===== src/rtl/afu_intr_arbiter_if.sv =====
// AFU interrupt and PCIe MSI-X request signals between the interrupt arbiter and its neighbours.
// The slave modport is the arbiter's view; the master modport is the driving environment.
interface afu_intr_arbiter_if #(
    parameter int NUM_AFUS           = 1,
    parameter int NUM_AFU_INTERRUPTS = 7
);
    localparam int NVEC  = NUM_AFUS * NUM_AFU_INTERRUPTS;
    localparam int VEC_W = (NVEC > 1) ? $clog2(NVEC) : 1;
    localparam int ID_W  = (NUM_AFU_INTERRUPTS > 1) ? $clog2(NUM_AFU_INTERRUPTS) : 1;

    logic [NUM_AFUS-1:0]      afu_intr_valid;
    logic [NUM_AFUS*ID_W-1:0] afu_intr_id;
    logic [NUM_AFUS-1:0]      afu_intr_ack;
    logic [ID_W-1:0]          afu_intr_ack_id;
    logic [NUM_AFUS-1:0]      afu_intr_err;
    logic [NVEC-1:0]          vec_mask;
    logic                     msix_req_valid;
    logic [VEC_W-1:0]         msix_req_vec;
    logic                     msix_req_ready;
    logic                     msix_done;
    logic [NVEC-1:0]          pba;

    modport slave (
        input  afu_intr_valid, afu_intr_id, vec_mask, msix_req_ready, msix_done,
        output afu_intr_ack, afu_intr_ack_id, afu_intr_err, msix_req_valid, msix_req_vec, pba
    );

    modport master (
        output afu_intr_valid, afu_intr_id, vec_mask, msix_req_ready, msix_done,
        input  afu_intr_ack, afu_intr_ack_id, afu_intr_err, msix_req_valid, msix_req_vec, pba
    );
endinterface


===== src/rtl/afu_intr_arbiter.sv =====
// Collects per-AFU MSI-X requests into a pending array and issues unmasked vectors
// round-robin onto a single MSI-X channel, one outstanding at a time.
module afu_intr_arbiter #(
    parameter int NUM_AFUS           = 1,
    parameter int NUM_AFU_INTERRUPTS = 7
) (
    input  logic                  clk,
    input  logic                  rst,
    afu_intr_arbiter_if.slave     bus
);
    localparam int NVEC  = NUM_AFUS * NUM_AFU_INTERRUPTS;
    localparam int VEC_W = (NVEC > 1) ? $clog2(NVEC) : 1;
    localparam int ID_W  = (NUM_AFU_INTERRUPTS > 1) ? $clog2(NUM_AFU_INTERRUPTS) : 1;

    typedef enum logic [1:0] {
        ST_IDLE = 2'd0,
        ST_REQ  = 2'd1,
        ST_WAIT = 2'd2
    } state_t;

    state_t              r_state, w_state_nxt;
    logic [NVEC-1:0]     r_pending, w_set, w_clr, w_elig;
    logic [VEC_W-1:0]    r_rr, w_rr_nxt, r_vec, w_vec_nxt, w_pick;
    logic                r_valid, w_valid_nxt, w_found;
    logic [NUM_AFUS-1:0] r_ack, w_ack_nxt, r_err, w_err_nxt;
    logic [ID_W-1:0]     r_ack_id, w_ack_id_nxt, w_id;
    int                  w_idx, w_afu, w_sub;

    // Decode incoming requests into pending-set bits and illegal-id error pulses.
    always_comb begin
        w_set     = {NVEC{1'b0}};
        w_err_nxt = {NUM_AFUS{1'b0}};
        w_id      = {ID_W{1'b0}};
        for (int i = 0; i < NUM_AFUS; i++) begin
            w_id = bus.afu_intr_id[i*ID_W +: ID_W];
            if (bus.afu_intr_valid[i]) begin
                if (32'(w_id) < NUM_AFU_INTERRUPTS) begin
                    w_set[VEC_W'(i * NUM_AFU_INTERRUPTS + int'(32'(w_id)))] = 1'b1;
                end else begin
                    w_err_nxt[i] = 1'b1;
                end
            end else begin
                w_err_nxt[i] = 1'b0;
            end
        end
    end

    // First eligible vector at or after the round-robin pointer, wrapping at NVEC.
    always_comb begin
        w_elig  = r_pending & ~bus.vec_mask;
        w_found = 1'b0;
        w_pick  = {VEC_W{1'b0}};
        w_idx   = 0;
        for (int k = 0; k < NVEC; k++) begin
            w_idx = (int'(r_rr) + k >= NVEC) ? (int'(r_rr) + k - NVEC) : (int'(r_rr) + k);
            if (!w_found && w_elig[VEC_W'(w_idx)]) begin
                w_found = 1'b1;
                w_pick  = VEC_W'(w_idx);
            end else begin
                w_found = w_found;
            end
        end
    end

    // Next-state and next-output logic for the single-outstanding request FSM.
    always_comb begin
        w_state_nxt  = r_state;
        w_vec_nxt    = r_vec;
        w_valid_nxt  = r_valid;
        w_rr_nxt     = r_rr;
        w_clr        = {NVEC{1'b0}};
        w_ack_nxt    = {NUM_AFUS{1'b0}};
        w_ack_id_nxt = r_ack_id;
        w_afu        = int'(r_vec) / NUM_AFU_INTERRUPTS;
        w_sub        = int'(r_vec) % NUM_AFU_INTERRUPTS;
        case (r_state)
            ST_IDLE: begin
                if (w_found) begin
                    w_vec_nxt   = w_pick;
                    w_valid_nxt = 1'b1;
                    w_state_nxt = ST_REQ;
                end else begin
                    w_valid_nxt = 1'b0;
                end
            end
            ST_REQ: begin
                // Mask is deliberately not re-checked once the request is presented.
                if (r_valid && bus.msix_req_ready) begin
                    w_clr[r_vec] = 1'b1;
                    w_rr_nxt     = (r_vec == VEC_W'(NVEC - 1)) ? {VEC_W{1'b0}} : (r_vec + VEC_W'(1));
                    w_valid_nxt  = 1'b0;
                    w_state_nxt  = ST_WAIT;
                end else begin
                    w_valid_nxt  = r_valid;
                end
            end
            ST_WAIT: begin
                if (bus.msix_done) begin
                    for (int a = 0; a < NUM_AFUS; a++) begin
                        w_ack_nxt[a] = (w_afu == a);
                    end
                    w_ack_id_nxt = ID_W'(w_sub);
                    w_state_nxt  = ST_IDLE;
                end else begin
                    w_state_nxt  = ST_WAIT;
                end
            end
            default: begin
                w_state_nxt = ST_IDLE;
                w_valid_nxt = 1'b0;
            end
        endcase
    end

    // State, pending array and registered outputs; a set on the accept edge beats the clear.
    always_ff @(posedge clk or posedge rst) begin
        if (rst) begin
            r_state   <= ST_IDLE;
            r_pending <= {NVEC{1'b0}};
            r_rr      <= {VEC_W{1'b0}};
            r_vec     <= {VEC_W{1'b0}};
            r_valid   <= 1'b0;
            r_ack     <= {NUM_AFUS{1'b0}};
            r_ack_id  <= {ID_W{1'b0}};
            r_err     <= {NUM_AFUS{1'b0}};
        end else begin
            r_state   <= w_state_nxt;
            r_pending <= (r_pending & ~w_clr) | w_set;
            r_rr      <= w_rr_nxt;
            r_vec     <= w_vec_nxt;
            r_valid   <= w_valid_nxt;
            r_ack     <= w_ack_nxt;
            r_ack_id  <= w_ack_id_nxt;
            r_err     <= w_err_nxt;
        end
    end

    assign bus.msix_req_valid  = r_valid;
    assign bus.msix_req_vec    = r_vec;
    assign bus.afu_intr_ack    = r_ack;
    assign bus.afu_intr_ack_id = r_ack_id;
    assign bus.afu_intr_err    = r_err;
    assign bus.pba             = r_pending;

endmodule


===== src/flat_wrapper.sv =====
// flat-port wrapper written by rule: the top's interface ports become plain ports
module afu_intr_arbiter_flat 
#(
    parameter int NUM_AFUS           = 1,
    parameter int NUM_AFU_INTERRUPTS = 7
)
  (clk, rst, bus_afu_intr_valid, bus_afu_intr_id, bus_vec_mask, bus_msix_req_ready, bus_msix_done, bus_afu_intr_ack, bus_afu_intr_ack_id, bus_afu_intr_err, bus_msix_req_valid, bus_msix_req_vec, bus_pba);
  afu_intr_arbiter_if #(.NUM_AFUS(NUM_AFUS), .NUM_AFU_INTERRUPTS(NUM_AFU_INTERRUPTS)) bus_i ();
  input  logic clk;
  input  logic rst;
  input wire logic [$bits(bus_i.afu_intr_valid)-1:0] bus_afu_intr_valid;
  input wire logic [$bits(bus_i.afu_intr_id)-1:0] bus_afu_intr_id;
  input wire logic [$bits(bus_i.vec_mask)-1:0] bus_vec_mask;
  input wire logic [$bits(bus_i.msix_req_ready)-1:0] bus_msix_req_ready;
  input wire logic [$bits(bus_i.msix_done)-1:0] bus_msix_done;
  output wire logic [$bits(bus_i.afu_intr_ack)-1:0] bus_afu_intr_ack;
  output wire logic [$bits(bus_i.afu_intr_ack_id)-1:0] bus_afu_intr_ack_id;
  output wire logic [$bits(bus_i.afu_intr_err)-1:0] bus_afu_intr_err;
  output wire logic [$bits(bus_i.msix_req_valid)-1:0] bus_msix_req_valid;
  output wire logic [$bits(bus_i.msix_req_vec)-1:0] bus_msix_req_vec;
  output wire logic [$bits(bus_i.pba)-1:0] bus_pba;
  assign bus_i.afu_intr_valid = bus_afu_intr_valid;
  assign bus_i.afu_intr_id = bus_afu_intr_id;
  assign bus_i.vec_mask = bus_vec_mask;
  assign bus_i.msix_req_ready = bus_msix_req_ready;
  assign bus_i.msix_done = bus_msix_done;
  assign bus_afu_intr_ack = bus_i.afu_intr_ack;
  assign bus_afu_intr_ack_id = bus_i.afu_intr_ack_id;
  assign bus_afu_intr_err = bus_i.afu_intr_err;
  assign bus_msix_req_valid = bus_i.msix_req_valid;
  assign bus_msix_req_vec = bus_i.msix_req_vec;
  assign bus_pba = bus_i.pba;
  afu_intr_arbiter #(.NUM_AFUS(NUM_AFUS), .NUM_AFU_INTERRUPTS(NUM_AFU_INTERRUPTS)) u_core (.clk(clk), .rst(rst), .bus(bus_i));
endmodule

===== config.mk =====
export PLATFORM = ihp-sg13g2
export DESIGN_NAME = afu_intr_arbiter_flat
export DESIGN_NICKNAME = d
export VERILOG_FILES = /design/src/rtl/afu_intr_arbiter_if.sv /design/src/rtl/afu_intr_arbiter.sv /design/src/flat_wrapper.sv
export SDC_FILE = /design/constraint.sdc
export NUM_CORES = 1
export LEC_CHECK = 0
export ABC_AREA = 1
export ABC_CLOCK_PERIOD_IN_PS = 2100
export BUFFER_PORTS_ARGS = -buffer_cell sg13g2_buf_4
export CORE_MARGIN = 20
export CORE_UTILIZATION = 40
export CTS_CLUSTER_SIZE = 8
export DETAILED_ROUTE_END_ITERATION = 6
export SYNTH_ARGS = -nofsm -noshare
export SYNTH_HDL_FRONTEND = slang
export SYNTH_SLANG_ARGS = --single-unit

===== constraint.sdc =====
create_clock -name clk -period 2.1 [get_ports clk]
set_input_delay 0.42 -clock clk [delete_from_list [all_inputs] [get_ports clk]]
set_output_delay 0.42 -clock clk [all_outputs]
set_load 0.05 [all_outputs]

# Yosys cells after proc, flatten, opt, wreduce, memory -nomap -nowiden

Cells that the tools add are included.

Bitwise gates (word level): 6
$mul: 0
Multiplexer cells: 62
Magnitude comparators: 19
Reduce and logical (&&, ||, !) cells: 22
Shift-type cells: 0
Eq/ne operators: 5
Divide/modulo/power cells: 2
Add/sub/neg operators: 14

Operators with widths:

| kind                                                        | number |
|---|---|
| two-way mux 3 bit                                           | 15 |
| less-than comparator 3 x 5 -> 1 bit (second input constant) | 8 |
| divider 4 x 4 -> 32 bit (second input constant)             | 1 |
| zero test 32 bit                                            | 1 |
| modulo 4 x 4 -> 32 bit (second input constant)              | 1 |
| two-way mux 1 bit                                           | 29 |
| two-way mux 7 bit                                           | 4 |
| >= comparator 4 x 3 -> 1 bit (second input constant)        | 6 |
| binary-select mux 1 bit (select 3 bit)                      | 7 |
| subtractor 3 x 1 -> 3 bit (second input constant)           | 6 |
| AND 7 bit                                                   | 2 |
| inverter 7 bit                                              | 2 |
| adder 3 x 3 -> 4 bit (second input constant)                | 3 |
| AND reduction 2 bit                                         | 5 |
| logical AND 1 bit                                           | 9 |
| adder 3 x 2 -> 4 bit (second input constant)                | 2 |
| bitwise OR 7 bit                                            | 1 |
| demux 1 bit (select 3 bit)                                  | 2 |
| >= comparator 3 x 1 -> 1 bit (second input constant)        | 2 |
| zero test 1 bit                                             | 6 |
| two-way mux 2 bit                                           | 3 |
| case mux 2 bit (3 select lines)                             | 1 |
| adder 3 x 1 -> 4 bit (second input constant)                | 1 |
| less-than comparator 3 x 4 -> 1 bit (second input constant) | 1 |
| 11 further kinds                                            | 12 |

Bits in latches: 0
Flip-flop bits (word level): 21
Memory bits (writable): 0
Input bits: 15
Memories kept: 0
Bits in read-only memories: 0

# Logic depth before layout (Yosys ltp)

Gate-level depths: netlist of run 1.

Depth in word-level cells: 26
Mapped depth: 18
Depth with buffers taken out: 17

# Worst setup path after synthesis of run 1

Ideal clock, no wire load.

Path kind: in2reg
Start point: input bus_vec_mask[0]
End point: register u_core.r_vec[2], in the netlist u_core.bus.msix_req_vec[2]
Arrival time: 1.445 ns
Setup time: 0.120 ns
Path buffers: 0
Required time: 1.980 ns
Setup slack: 0.534 ns
Stages: 12
Path through: nand2b_1 inv_1 nand2_1 nand3_1 nand3_1 nor2b_1 inv_1 nor3_2 nand4_1 nand2_2 nand2_1 nor2b_2

Word-level cells in the longest chain between the ends: 25
Elaborated cells on any way between the ends: 50
Classes of those cells: mux (35); bitwise (2); reduce/logical (13)

Ends and longest elaborated chain:

| element                                               | line                    | source |
|---|---|---|
| start: declaration                                    | flat_wrapper.sv:13      | `input wire logic [$bits(bus_i.vec_mask)-1:0] bus_vec_mask;` |
| inverter 7 bit (*)                                    | afu_intr_arbiter.sv:50  | `w_elig = r_pending & ~bus.vec_mask;` |
| AND 7 bit (*)                                         | afu_intr_arbiter.sv:50  |  |
| binary-select mux 1 bit (select 3 bit)                | afu_intr_arbiter.sv:56  | `if (!w_found && w_elig[VEC_W'(w_idx)]) begin` |
| two-way mux 1 bit (implied by the code) (2 in series) | afu_intr_arbiter.sv:56  |  |
| two-way mux 1 bit                                     | afu_intr_arbiter.sv:56  |  |
| zero test 1 bit                                       | afu_intr_arbiter.sv:56  |  |
| logical AND 1 bit                                     | afu_intr_arbiter.sv:56  |  |
| two-way mux 1 bit                                     | afu_intr_arbiter.sv:56  |  |
| [... 8 more ...]                                      | -                       |  |
| two-way mux 1 bit                                     | afu_intr_arbiter.sv:56  |  |
| zero test 1 bit                                       | afu_intr_arbiter.sv:56  |  |
| logical AND 1 bit                                     | afu_intr_arbiter.sv:56  |  |
| two-way mux 1 bit                                     | afu_intr_arbiter.sv:56  |  |
| zero test 1 bit                                       | afu_intr_arbiter.sv:56  |  |
| logical AND 1 bit                                     | afu_intr_arbiter.sv:56  |  |
| two-way mux 1 bit                                     | afu_intr_arbiter.sv:56  |  |
| AND reduction 2 bit (no source line)                  | -                       |  |
| end signal: assignment                                | afu_intr_arbiter.sv:121 | `r_vec <= {VEC_W{1'b0}};` |
| end signal: assignment                                | afu_intr_arbiter.sv:130 | `r_vec <= w_vec_nxt;` |
| end: declaration                                      | afu_intr_arbiter.sv:23  | `logic [VEC_W-1:0] r_rr, w_rr_nxt, r_vec, w_vec_nxt, w_pick;` |

Every way passes the cells marked *; elsewhere a longest branch is shown, timed or not. The select of a mux whose other input is x is not followed.
A chain may end at the register's enable or synchronous reset.

# Final worst setup path of run 1

Start point: register u_core.r_rr[1]
End point: register u_core.r_vec[2], in the netlist u_core.bus.msix_req_vec[2]

Word-level cells in the longest chain between the ends: 25
Elaborated cells on any way between the ends: 75
Classes of those cells: add/sub (13); order compare (7); mux (42); reduce/logical (13)

Ends and longest elaborated chain:

| element                                                                       | line                    | source |
|---|---|---|
| start: declaration                                                            | afu_intr_arbiter.sv:23  |  |
| start signal: assignment                                                      | afu_intr_arbiter.sv:120 | `r_rr <= {VEC_W{1'b0}};` |
| start signal: assignment                                                      | afu_intr_arbiter.sv:129 | `r_rr <= w_rr_nxt;` |
| parallel branches: the longest is 25 deep, another holds adder 3 x 1 -> 4 bit | -                       |  |

Parallel ways; which one is timed is not known. The select of a mux whose other input is x is not followed.

==> results.json, run 1 <==
{
  "cts_resized": 0,
  "synth.distinct_cells": 27,
  "grt_start_max_net_pins": 9,
  "post-route-cell-area_um2": 3890,
  "ir_drop_v": 0.00550,
  "end_kind": "flop",
  "path_class": "flop to flop",
  "die_w_um": 132,
  "vias_per_cell": 5.94,
  "gp_congestion": 0.484,
  "io_pins": 31,
  "start_util": 0.426,
  "cts-root-buf": "buf_4",
  "nWellTaps": 0,
  "worstRegToRegCells": 15,
  "clockBufferDepth": 2,
  "metal2_usage": 0.154,
  "io_buffers": 30,
  "gr-usage-metal3": 0.0983,
  "avgRoutedWirePerCell_um": 22.2,
  "grt_pass1_wl_um": 12100,
  "tns_ps": 0,
  "synth_area_um2": 3400,
  "ff2ff_setup_slack_ps": 190,
  "antenna_found_initial": 0,
  "metal3_length_um": 3370,
  "postSynthAreaPerCell_um2": 11.2,
  "finalSetupViolations": 0,
  "grt_pass1_vias": 2049,
  "maxSlewHeadroom": 0.895,
  "fin_skew_ps": 4.17,
  "metal4WireLength_um": 344,
  "leakage_nw": 266,
  "endpoint": "u_core.bus.msix_req_vec[2]",
  "postCtsSetupRepairBufs": 0,
  "final_cell_mix": "64 x nand2_1, 51 x inv_1, 35 x buf_4",
  "drive_gt1_frac": 0.169,
  "hold_viol_final": 0,
  "min_path_type": "flop to flop",
  "worst_slew_pin_slew_ps": 263,
  "utilization": 0.488,
  "cts_tree": "done",
  "cts.clk_slew.worst_paths_ps": 50,
  "drt_iter0_markers": 91,
  "finalMaxSlewViolations": 0,
  "cp.arrival_ps": 1990,
  "rows": 23,
  "wirelength_um": 7640,
  "timing.rr.start": "u_core.r_rr[1]",
  "rsz0062_at_grt": "no",
  "gr-usage-metal4": 0,
  "synthCells": 302,
  "htreeDepth": 2,
  "top_usage_layer": "Metal2",
  "die_area_um2": 17500,
  "worstReg2RegEnd": "u_core.bus.msix_req_vec[2]",
  "grt.overflow.total": 0,
  "first_pass_iters": 4,
  "num_antenna_cells": 0,
  "insertion_delay_ps": 190,
  "stdcell_count": 344,
  "cts_inserted_buffers": 5,
  "drc": 0,
  "dp.cells": 336,
  "fmaxAchievable_mhz": 524,
  "start_kind": "flop",
  "dp_hpwl_um": 6420,
  "antenna_left": 0,
  "synth_nets": 317,
  "crit_required_ps": 2180,
  "cts_sinks": 21,
  "dr_total_vias": 2045,
  "nets": 358,
  "grt.total_usage": 0.0614,
  "ys.warnings.count": 1,
  "synth-seq-cells": 21,
  "final.period_utilization": 0.908,
  "ctsHoldBuffers": 0,
  "fin_crit_ps": 1910,
  "cap_violations": 0,
  "die_y_um": 132,
  "fanout_violations": 0,
  "area_growth_syn_to_layout_pct": 14.5,
  "placed_area_um2": 3800,
  "cp-startpoint": "u_core.r_rr[1]",
  "total_power_mw": 2.86,
  "pwr_density_cell_nw_per_um2": 736,
  "final_common_cell": "nand2_1",
  "yosysSeqAreaShare": 0.303,
  "wl_metal2_um": 3930,
  "cp_max_fo": 8,
  "status": "finished clean",
  "coreArea_um2": 7970
}
area by class of cell:
type | count | area [um^2]
inverter | 50 | 276
clock inverter | 3 | 16.3
sequential | 21 | 1030
timing repair buffer | 37 | 486
multi-input combinational | 228 | 2010
clock buffer | 5 | 72.6
fill | 522 | 4080
how the worst min path moves through the flow:
stage          slack, ps         startpoint  depth (start not counted)           endpoint
2_1_floorplan        340     u_core.r_rr[0]                          2     u_core.r_rr[0]
3_3_place_gp         280  u_core.bus.pba[5]                          2  u_core.bus.pba[5]
3_5_place_dp         280  u_core.bus.pba[5]                          2  u_core.bus.pba[5]
4_1_cts              290  u_core.bus.pba[5]                          2  u_core.bus.pba[5]
5_1_grt              320  u_core.bus.pba[6]                          2  u_core.bus.pba[6]
6_report             290  u_core.bus.pba[4]                          2  u_core.bus.pba[4]
Yosys cell counts:
master	n	area [um^2]
dfrbpq_1	21	1030
nor2b_2	3	38.1
xor2_1	1	14.5
o21ai_1	21	191
nor2_2	3	32.7
nand3b_1	3	38.1
nand2_2	13	142
a21oi_2	1	14.5
a21o_1	3	38.1
nand2_1	64	464
nor2b_1	2	18.1
and3_1	1	12.7
nand3_1	30	272
buf_4	1	14.5
nor4_1	1	10.9
inv_1	48	261
nand4_1	7	76.2
a21oi_1	19	172
nand2b_1	4	36.3
buf_16	1	45.4
a221oi_1	2	29.0
and2_1	2	18.1
buf_8	1	23.6
nor3_2	1	16.3
inv_2	2	14.5
nor3_1	18	163
nor2_1	29	210
per-layer routing:
layer	part of all wire	vias up
Metal1	-	1080
Metal2	0.51	898
Metal3	0.44	67
Metal4	0.045	0
Metal5	0	-
cells by family after synthesis:
group / Yosys count / synth area share
xor+xnor: 1 / 0.00427
simple gates: 181 / 0.456
buf+inv: 53 / 0.106
flops: 21 / 0.303
compound gates: 46 / 0.131
worst max-delay path: stages, from the launching register on:
cell and delay (ps):
dfrbpq_1 260, buf_1 170, inv_2 70, nand2_2 70, nand2_2 90, nand2_1 90, inv_1 60, nand2_1 40
nand3_1 150, nand2_2 60, nand2_2 90, nor3_2 200, nand4_1 160, nand2_2 120, nand2_1 80, nor2b_2 90
through the flow:
step | setup slack [ps] | hold slack [ps]
2_1_floorplan | 534 | 343
3_3_place_gp | 187 | 279
3_5_place_dp | 189 | 279
4_1_cts | 207 | 295
5_1_grt | 13.2 | 319
6_report | 193 | 291
power by group:
part | switching, mW | internal, mW
combinational | 1.22 | 0.589
clock | 0.0960 | 0.0921
sequential | 0.0980 | 0.765
total | 1.42 | 1.45
state kept, by name, indices dropped and copies added (netlist names):
signal,flops
u_core.bus.msix_req_valid,1
u_core.bus.afu_intr_ack,1
u_core.r_rr,3
u_core.bus.afu_intr_ack_id,3
u_core.bus.pba,7
u_core.bus.msix_req_vec,3
u_core.bus.afu_intr_err,1
u_core.r_state,2
Power figures use the tool's default switching activity.
==> inputs of run 2 (changes only) <==
--- a/config.mk
+++ b/config.mk
@@ -12,6 +12,7 @@
 export CORE_UTILIZATION = 40
 export CTS_CLUSTER_SIZE = 8
 export DETAILED_ROUTE_END_ITERATION = 6
+export RECOVER_POWER = 25
 export SYNTH_ARGS = -nofsm -noshare
 export SYNTH_HDL_FRONTEND = slang
 export SYNTH_SLANG_ARGS = --single-unit
==> run 2 against run 1 <==
- clock skew unchanged
- die area unchanged
- register-to-register slack about the same
- setup slack barely moved
- via count unchanged
- final area is 0.19% lower
- wire length is essentially flat
- utilization fell by 0.091 points
- critical path type unchanged
- critical endpoint unchanged
- highest routed layer unchanged
==> results.json, run 2 (synthesized netlist as in run 1, its figures left out) <==
{
  "cp.arrival_ps": 1990,
  "finalMaxSlewViolations": 0,
  "final_common_cell": "nand2_1",
  "path_class": "flop to flop",
  "start_kind": "flop",
  "rows": 23,
  "slowest_delay_ps": 260,
  "crit_top_cell": "nand2_2",
  "dr_total_vias": 2045,
  "worstReg2RegEnd": "u_core.bus.msix_req_vec[2]",
  "worst-path-buf-inv": 3,
  "holdPathStages": 2,
  "cap_violations": 0,
  "finalSetupViolations": 0,
  "nWellTaps": 0,
  "num_antenna_cells": 0,
  "min_path_type": "flop to flop",
  "crit_slowest_cell": "dfrbpq_1",
  "first_pass_iters": 4,
  "post-route-cell-area_um2": 3880,
  "antenna_found_initial": 0,
  "cts_tree": "done",
  "cts-root-buf": "buf_4",
  "crit_chain": "buf_1, inv_2, nand2_2, nand2_2, nand2_1, inv_1, nand2_1, nand3_1, nand2_2, nand2_2, nor3_2, nand4_1, nand2_2, nand2_1, nor2b_2",
  "die_y_um": 132,
  "power.switching_mw": 1.42,
  "clockBufferDepth": 2,
  "timing.hold.ws_ps": 291,
  "stdcell_count": 344,
  "multi_input_area_um2": 2010,
  "rsz0062_at_grt": "no",
  "coreArea_um2": 7970,
  "leakage_nw": 266,
  "largest_reg_flops": 7,
  "end_kind": "flop",
  "p_int_mw": 1.45,
  "cp_max_fo": 8,
  "drt_iter0_markers": 93,
  "nets": 358,
  "status": "finished clean",
  "grt_pass1_vias": 2049,
  "worstRegToRegCells": 15,
  "p_comb_frac": 0.632,
  "area_growth_syn_to_layout_pct": 14.3,
  "dp.cells": 336,
  "timing.rr.start": "u_core.r_rr[1]",
  "drive_gt1_frac": 0.163,
  "total_power_mw": 2.86,
  "grt_start_max_net_pins": 9,
  "start_util": 0.426,
  "grt.overflow.total": 0,
  "postCtsSetupRepairBufs": 0,
  "final.period_utilization": 0.908,
  "ff2ff_setup_slack_ps": 190,
  "cts_resized": 0,
  "vias_per_cell": 5.94,
  "fin_skew_ps": 4.17,
  "pwr_density_cell_nw_per_um2": 737,
  "io_pins": 31,
  "fin_crit_ps": 1910,
  "grt.total_usage": 0.0614,
  "final_cell_mix": "64 x nand2_1, 51 x inv_1, 33 x buf_4",
  "drc": 0,
  "grt_pass1_wl_um": 12100,
  "nFillCells": 523,
  "hold_start": "u_core.bus.pba[4]",
  "fanout_violations": 0,
  "utilization": 0.487,
  "die_area_um2": 17500,
  "worst_slew_pin_slew_ps": 265,
  "fmaxAchievable_mhz": 524,
  "avgRoutedWirePerCell_um": 22.2,
  "dp_hpwl_um": 6420,
  "p_clk_frac": 0.066,
  "crit_required_ps": 2180,
  "cts_sinks": 21,
  "pwr-share-seq": 0.302,
  "tns_ps": 0,
  "cts.clk_slew.worst_paths_ps": 50,
  "placed_area_um2": 3800,
  "maxSlewHeadroom": 0.894,
  "timing.final.ws_setup_ps": 193,
  "seq_area_um2": 1030,
  "wirelength_um": 7640,
  "htreeDepth": 2,
  "die_w_um": 132,
  "antenna_left": 0,
  "cts_inserted_buffers": 5,
  "critPathTopFamily": "simple AND/OR/NAND/NOR gates",
  "sw_frac_of_total": 0.495,
  "io_buffers": 30,
  "hold_end": "u_core.bus.pba[4]",
  "gp_congestion": 0.484,
  "hold_viol_final": 0,
  "ir_drop_v": 0.00550,
  "ctsHoldBuffers": 0,
  "insertion_delay_ps": 190,
  "dp_slack_ps": 189
}
run 2: tightest hold or removal path: cells and delay by family (launching register included):
kind            cells  cell delay [ps]
compound gates      1               30
buf+inv             1               40
flops               1              190
run 2: per-layer routing:
metal	vias up	GRT usage	wire [um]
Metal1	1080	-	-
Metal2	898	0.154	3930
Metal3	67	0.0983	3370
Metal4	0	0	344
Metal5	-	0	0
run 2: power by group through the flow:
stage          registers, mW  clock network (mW)  logic, mW
2_1_floorplan           1.04                   0       1.17
3_3_place_gp           0.872                   0       1.80
3_5_place_dp           0.871                   0       1.80
4_1_cts                0.865               0.194       1.80
5_1_grt                0.880               0.211       2.00
6_report               0.863               0.188       1.81
run 2: worst max-delay path by stage:
stage | from | end | slack (ps) | cells after the start
after floorplan | bus_vec_mask[0] | u_core.bus.msix_req_vec[2] | 530 | 12
after global placement | bus_vec_mask[0] | u_core.bus.msix_req_vec[2] | 190 | 13
after detailed placement | bus_vec_mask[0] | u_core.bus.msix_req_vec[2] | 190 | 13
after CTS | u_core.r_rr[1] | u_core.bus.msix_req_vec[2] | 210 | 15
after global routing | u_core.r_rr[1] | u_core.bus.msix_req_vec[2] | 10 | 15
final | u_core.r_rr[1] | u_core.bus.msix_req_vec[2] | 190 | 15
run 2: final cells by class:
cell class | count | area share
flip-flops and latches | 21 | 0.265
multi-input cells | 228 | 0.518
clock buffers | 5 | 0.0187
inverters | 50 | 0.0711
repair buffers | 37 | 0.123
clock inverters | 3 | 0.00421
